### src/rtl/bus_mux_arbiter.sv
// rtl/bus_mux_arbiter.sv - fixed-priority bus multiplexer with conflict detection and counting
module bus_mux_arbiter #(
  parameter int DATA_W    = 32,
  parameter int N_SRC     = 24,
  parameter int SEL_W     = 5,
  parameter int REG_OUT   = 1,
  parameter int IDLE_MODE = 0,
  parameter int CNT_W     = 8
) (
  input  logic                    clock,
  input  logic                    clear_n,
  input  logic [N_SRC*DATA_W-1:0] src_data,
  input  logic [N_SRC-1:0]        src_out,
  input  logic                    err_clr,
  output logic [DATA_W-1:0]       bus_out,
  output logic                    bus_valid,
  output logic [SEL_W-1:0]        bus_owner,
  output logic                    conflict,
  output logic                    conflict_sticky,
  output logic [CNT_W-1:0]        conflict_cnt
);

  logic              any;
  logic              multi;
  logic [SEL_W-1:0]  win_idx;
  logic [DATA_W-1:0] sel_data;
  logic [DATA_W-1:0] next_out;
  logic [DATA_W-1:0] last_val;

  assign any   = |src_out;
  // Clearing the lowest set bit leaves something behind only if two or more bits were set.
  assign multi = (src_out & (src_out - N_SRC'(1))) != '0;

  // Priority encoder: scan from the top down so the lowest set index is the last to win.
  always_comb begin
    win_idx  = '0;
    sel_data = '0;
    for (int i = N_SRC - 1; i >= 0; i--) begin
      if (src_out[i]) begin
        win_idx  = SEL_W'(i);
        sel_data = src_data[i*DATA_W +: DATA_W];
      end
    end
  end

  // Value the bus should carry for the current inputs, including the idle policy.
  always_comb begin
    next_out = '0;
    if (any)
      next_out = sel_data;
    else if (IDLE_MODE != 0)
      next_out = last_val;
  end

  // Remember the most recently driven value for the hold-on-idle policy.
  always_ff @(posedge clock or negedge clear_n) begin
    if (!clear_n)
      last_val <= '0;
    else if (any)
      last_val <= sel_data;
  end

  // Sticky flag and saturating counter; err_clr wins over a same-cycle conflict.
  always_ff @(posedge clock or negedge clear_n) begin
    if (!clear_n) begin
      conflict_sticky <= 1'b0;
      conflict_cnt    <= '0;
    end else if (err_clr) begin
      conflict_sticky <= 1'b0;
      conflict_cnt    <= '0;
    end else if (multi) begin
      conflict_sticky <= 1'b1;
      if (!(&conflict_cnt))
        conflict_cnt <= conflict_cnt + CNT_W'(1);
    end
  end

  generate
    if (REG_OUT != 0) begin : g_reg
      // Registered outputs: one cycle of latency; in-flight data is dropped on reset.
      always_ff @(posedge clock or negedge clear_n) begin
        if (!clear_n) begin
          bus_out   <= '0;
          bus_valid <= 1'b0;
          bus_owner <= '0;
          conflict  <= 1'b0;
        end else begin
          bus_out   <= next_out;
          bus_valid <= any;
          bus_owner <= win_idx;
          conflict  <= multi;
        end
      end
    end else begin : g_comb
      assign bus_out   = next_out;
      assign bus_valid = any;
      assign bus_owner = win_idx;
      assign conflict  = multi;
    end
  endgenerate

endmodule

### config.mk
export PLATFORM = asap7
export DESIGN_NAME = bus_mux_arbiter
export DESIGN_NICKNAME = d
export VERILOG_FILES = /design/src/rtl/bus_mux_arbiter.sv
export SDC_FILE = /design/constraint.sdc
export NUM_CORES = 1
export LEC_CHECK = 0
export BUFFER_PORTS_ARGS = -buffer_cell BUFx2_ASAP7_75t_R
export CAP_MARGIN = 20
export CORE_AREA = 2 2 26.8 27
export CORNER = WC
export DETAILED_ROUTE_END_ITERATION = 12
export DIE_AREA = 0 0 28.8 29
export PLACE_DENSITY_LB_ADDON = 0.12
export SLEW_MARGIN = 20
export SYNTH_ARGS = -nofsm -noshare
export SYNTH_HDL_FRONTEND = slang
export SYNTH_SLANG_ARGS = --single-unit
### constraint.sdc
# times in ps, capacitances in fF
create_clock -name clock -period 975 [get_ports clock]
set_input_delay 97.5 -clock clock [delete_from_list [all_inputs] [get_ports clock]]
set_output_delay 97.5 -clock clock [all_outputs]
set_load 2 [all_outputs]
==> impl_metrics.tcl <==
set metrics [dict create \
    critPathRequiredTime_ps 1039 \
    globalplace.congestion 0.627 \
    max_cap_viol_count 0 \
    holdCritPathClass "in2reg" \
    core_area_um2 614 \
    ios 843 \
    avgSynthCellArea_um2 0.108 \
    routed-wl-m3_mm 3.21 \
    yosys_register_bits 48 \
    async_flop_share_pct 100 \
    start_kind "input pin" \
    route.m4.wl_mm 1.41 \
    drtAntennaViolNets 0 \
    cts_buffer_depth 2 \
    grt_pass1_vias 17200 \
    clock_latency_ps 72 \
    period_share_pct 64.1 \
    netlist_area_um2 151 \
    cts_resized 0 \
    max_freq_mhz 1600 \
    grt_usage_pct 12.5 \
    synth_cell_types 32 \
    ir_worst_vdd_mv 0.716 \
    placed_area_um2 211 \
    p_leak_nw 2250 \
    drc 0 \
    grt_max_degree 54 \
    numCtsBuffers 5 \
    drive_above_1_share_pct 57.0 \
    fin_setup_tns_ps 0 \
    nets 2968 \
    finalMaxSlewViolations 0 \
    area_delta_synth_final_pct 40.6 \
    synthFlopType "DFFASRHQNx1" \
    drt_first_pass_iters 4 \
    viasPerCell 8.01 \
    fp.dieH_um 29 \
    fin_skew_ps 3.64 \
    arrival_ps 688 \
    crit_fanout 39 \
    end_kind "flop" \
    yosys_warnings 1 \
    io_buffers 842 \
    critPathKind "in2reg" \
    dp.cells 2348 \
    grt_pass1_wl_mm 12.3 \
    stdcell_area_um2 212 \
    layout_common_cells "859 x BUFx2, 297 x OA21x2, 225 x INVx1" \
    routedWlPerCell_um 3.94 \
    dp_hpwl_mm 7.99 \
    worst_pin_slew_ps 237 \
    rsz0062_at_grt "no" \
    cts_hold_buf 0 \
    p_per_area_mw_per_mm2 1050 \
    h-tree-depth 2 \
    relSlewSlack_pct 25.9 \
    dieArea_um2 835 \
    grt_overflow_total 0 \
    layout_commonest_cell "BUFx2" \
    root_buffer "BUFx8" \
    layoutNonFillerInstCount 2357 \
    cts_setup_buffers 0 \
    outcome "complete, no violations" \
    clkTransAtPathRegs_ps 28 \
    vias 18900 \
    seq_area_frac_synth_pct 12.0 \
    cts_tree "built" \
    setup_violations 0 \
    antenna_cells 0 \
    drtIter0Drc 364 \
    totalWireLength_mm 9.28 \
    initial_core_util_pct 24.6 \
    synthCells 1401 \
    rows 92 \
    wl_m2_mm 3.26 \
    post-route-min-period_ps 624 \
    cts_sinks 48 \
    hold_viol 0 \
    die_w_um 28.8 \
]
## cell usage after synthesis (36+ instances only)
library cell | count | area share (%)
AND3x1 | 37 | 2.1
AO221x1 | 98 | 9.5
DFFASRHQNx1 | 48 | 12
BUFx2 | 142 | 6.9
AO21x1 | 77 | 4.5
OA211x2 | 36 | 2.8
OR4x1 | 42 | 2.8
OA21x2 | 297 | 20
AO22x1 | 98 | 8.5
AOI21x1 | 64 | 4.9
INVx1 | 230 | 6.7
OR3x1 | 77 | 4.5
## logic make-up after synthesis
family | share of synthesized area [%]
AOI/OAI and AO/OA | 58.3
buffers and inverters | 14.2
and+or+nand+nor | 15.1
DFF | 12.0
adders and majority gates | 0.261
xor gates and xnor gates | 0.106
other | 0.0289
## cell type report
type                       instances  area, um2
fill                            3388        402
multi-input combinational        970        111
inverter                         231       10.2
clock inverter                     2      0.146
sequential                        48       18.2
timing repair buffer             869       64.1
tap                              184       5.37
tie                               48       2.10
clock buffer                       5      0.875
## critical path: stages
cell	delay, ps
BUFx2	91
OR4x1	102
OR4x1	87
OR4x1	65
AO222x2	69
OR3x1	74
AO21x1	43
OA211x2	52
## sequential cells by signal, indices dropped and copies added (netlist names)
register         flops
bus_out             32
bus_owner            5
bus_valid            1
conflict             1
conflict_cnt         8
conflict_sticky      1
## path summary, 6_finish.rpt
| path | start | endpoint | slack [ps] | depth (start not counted) |
|---|---|---|---|---|
| setup / recovery | src_out[1] | conflict_cnt[4] | 351 | 8 |
| hold / removal | err_clr | conflict_cnt[6] | 37 | 2 |
| setup reg to reg | conflict_cnt[0] | conflict_cnt[0] | 495 | 6 |
| hold reg to reg | conflict_cnt[6] | conflict_cnt[6] | 102 | 1 |
| max in group asynchronous | clear_n | bus_out[19] | 731 | 2 |
| min in group asynchronous | clear_n | bus_valid | 46 | 1 |
## power by group
part / leakage, nW / internal [mW] / switching, mW
Combinational: 2110 / 0.0805 / 0.0688
Clock: 18.6 / 0.0144 / 0.0164
Sequential: 114 / 0.0396 / 0.00143
## metal layers
metal | vias to the layer above | GRT usage, % | part of all wire, %
M6 | 0 | 0 | 0.032
M5 | 12 | 10.6 | 15
M3 | 1720 | 18.7 | 35
M4 | 601 | 7.76 | 15
M7 | - | 0 | 0
M1 | 6732 | - | -
M2 | 9807 | 25.8 | 35
## per-stage QoR
| step | total power [mW] | utilization [%] | setup slack (ps) | hold WS (ps) |
|---|---|---|---|---|
| after detailed placement | 0.193 | 34.3 | 279 | 100 |
| final | 0.223 | 34.6 | 351 | 37.2 |
| after CTS | 0.223 | 34.5 | 359 | 35.3 |
| after global routing | 0.232 | 34.6 | 345 | 35.4 |
| after global placement | 0.192 | 34.3 | 286 | 98.7 |
| after floorplan | 0.130 | - | 362 | 69.3 |
Note: power is estimated with default switching activity, not from simulation.
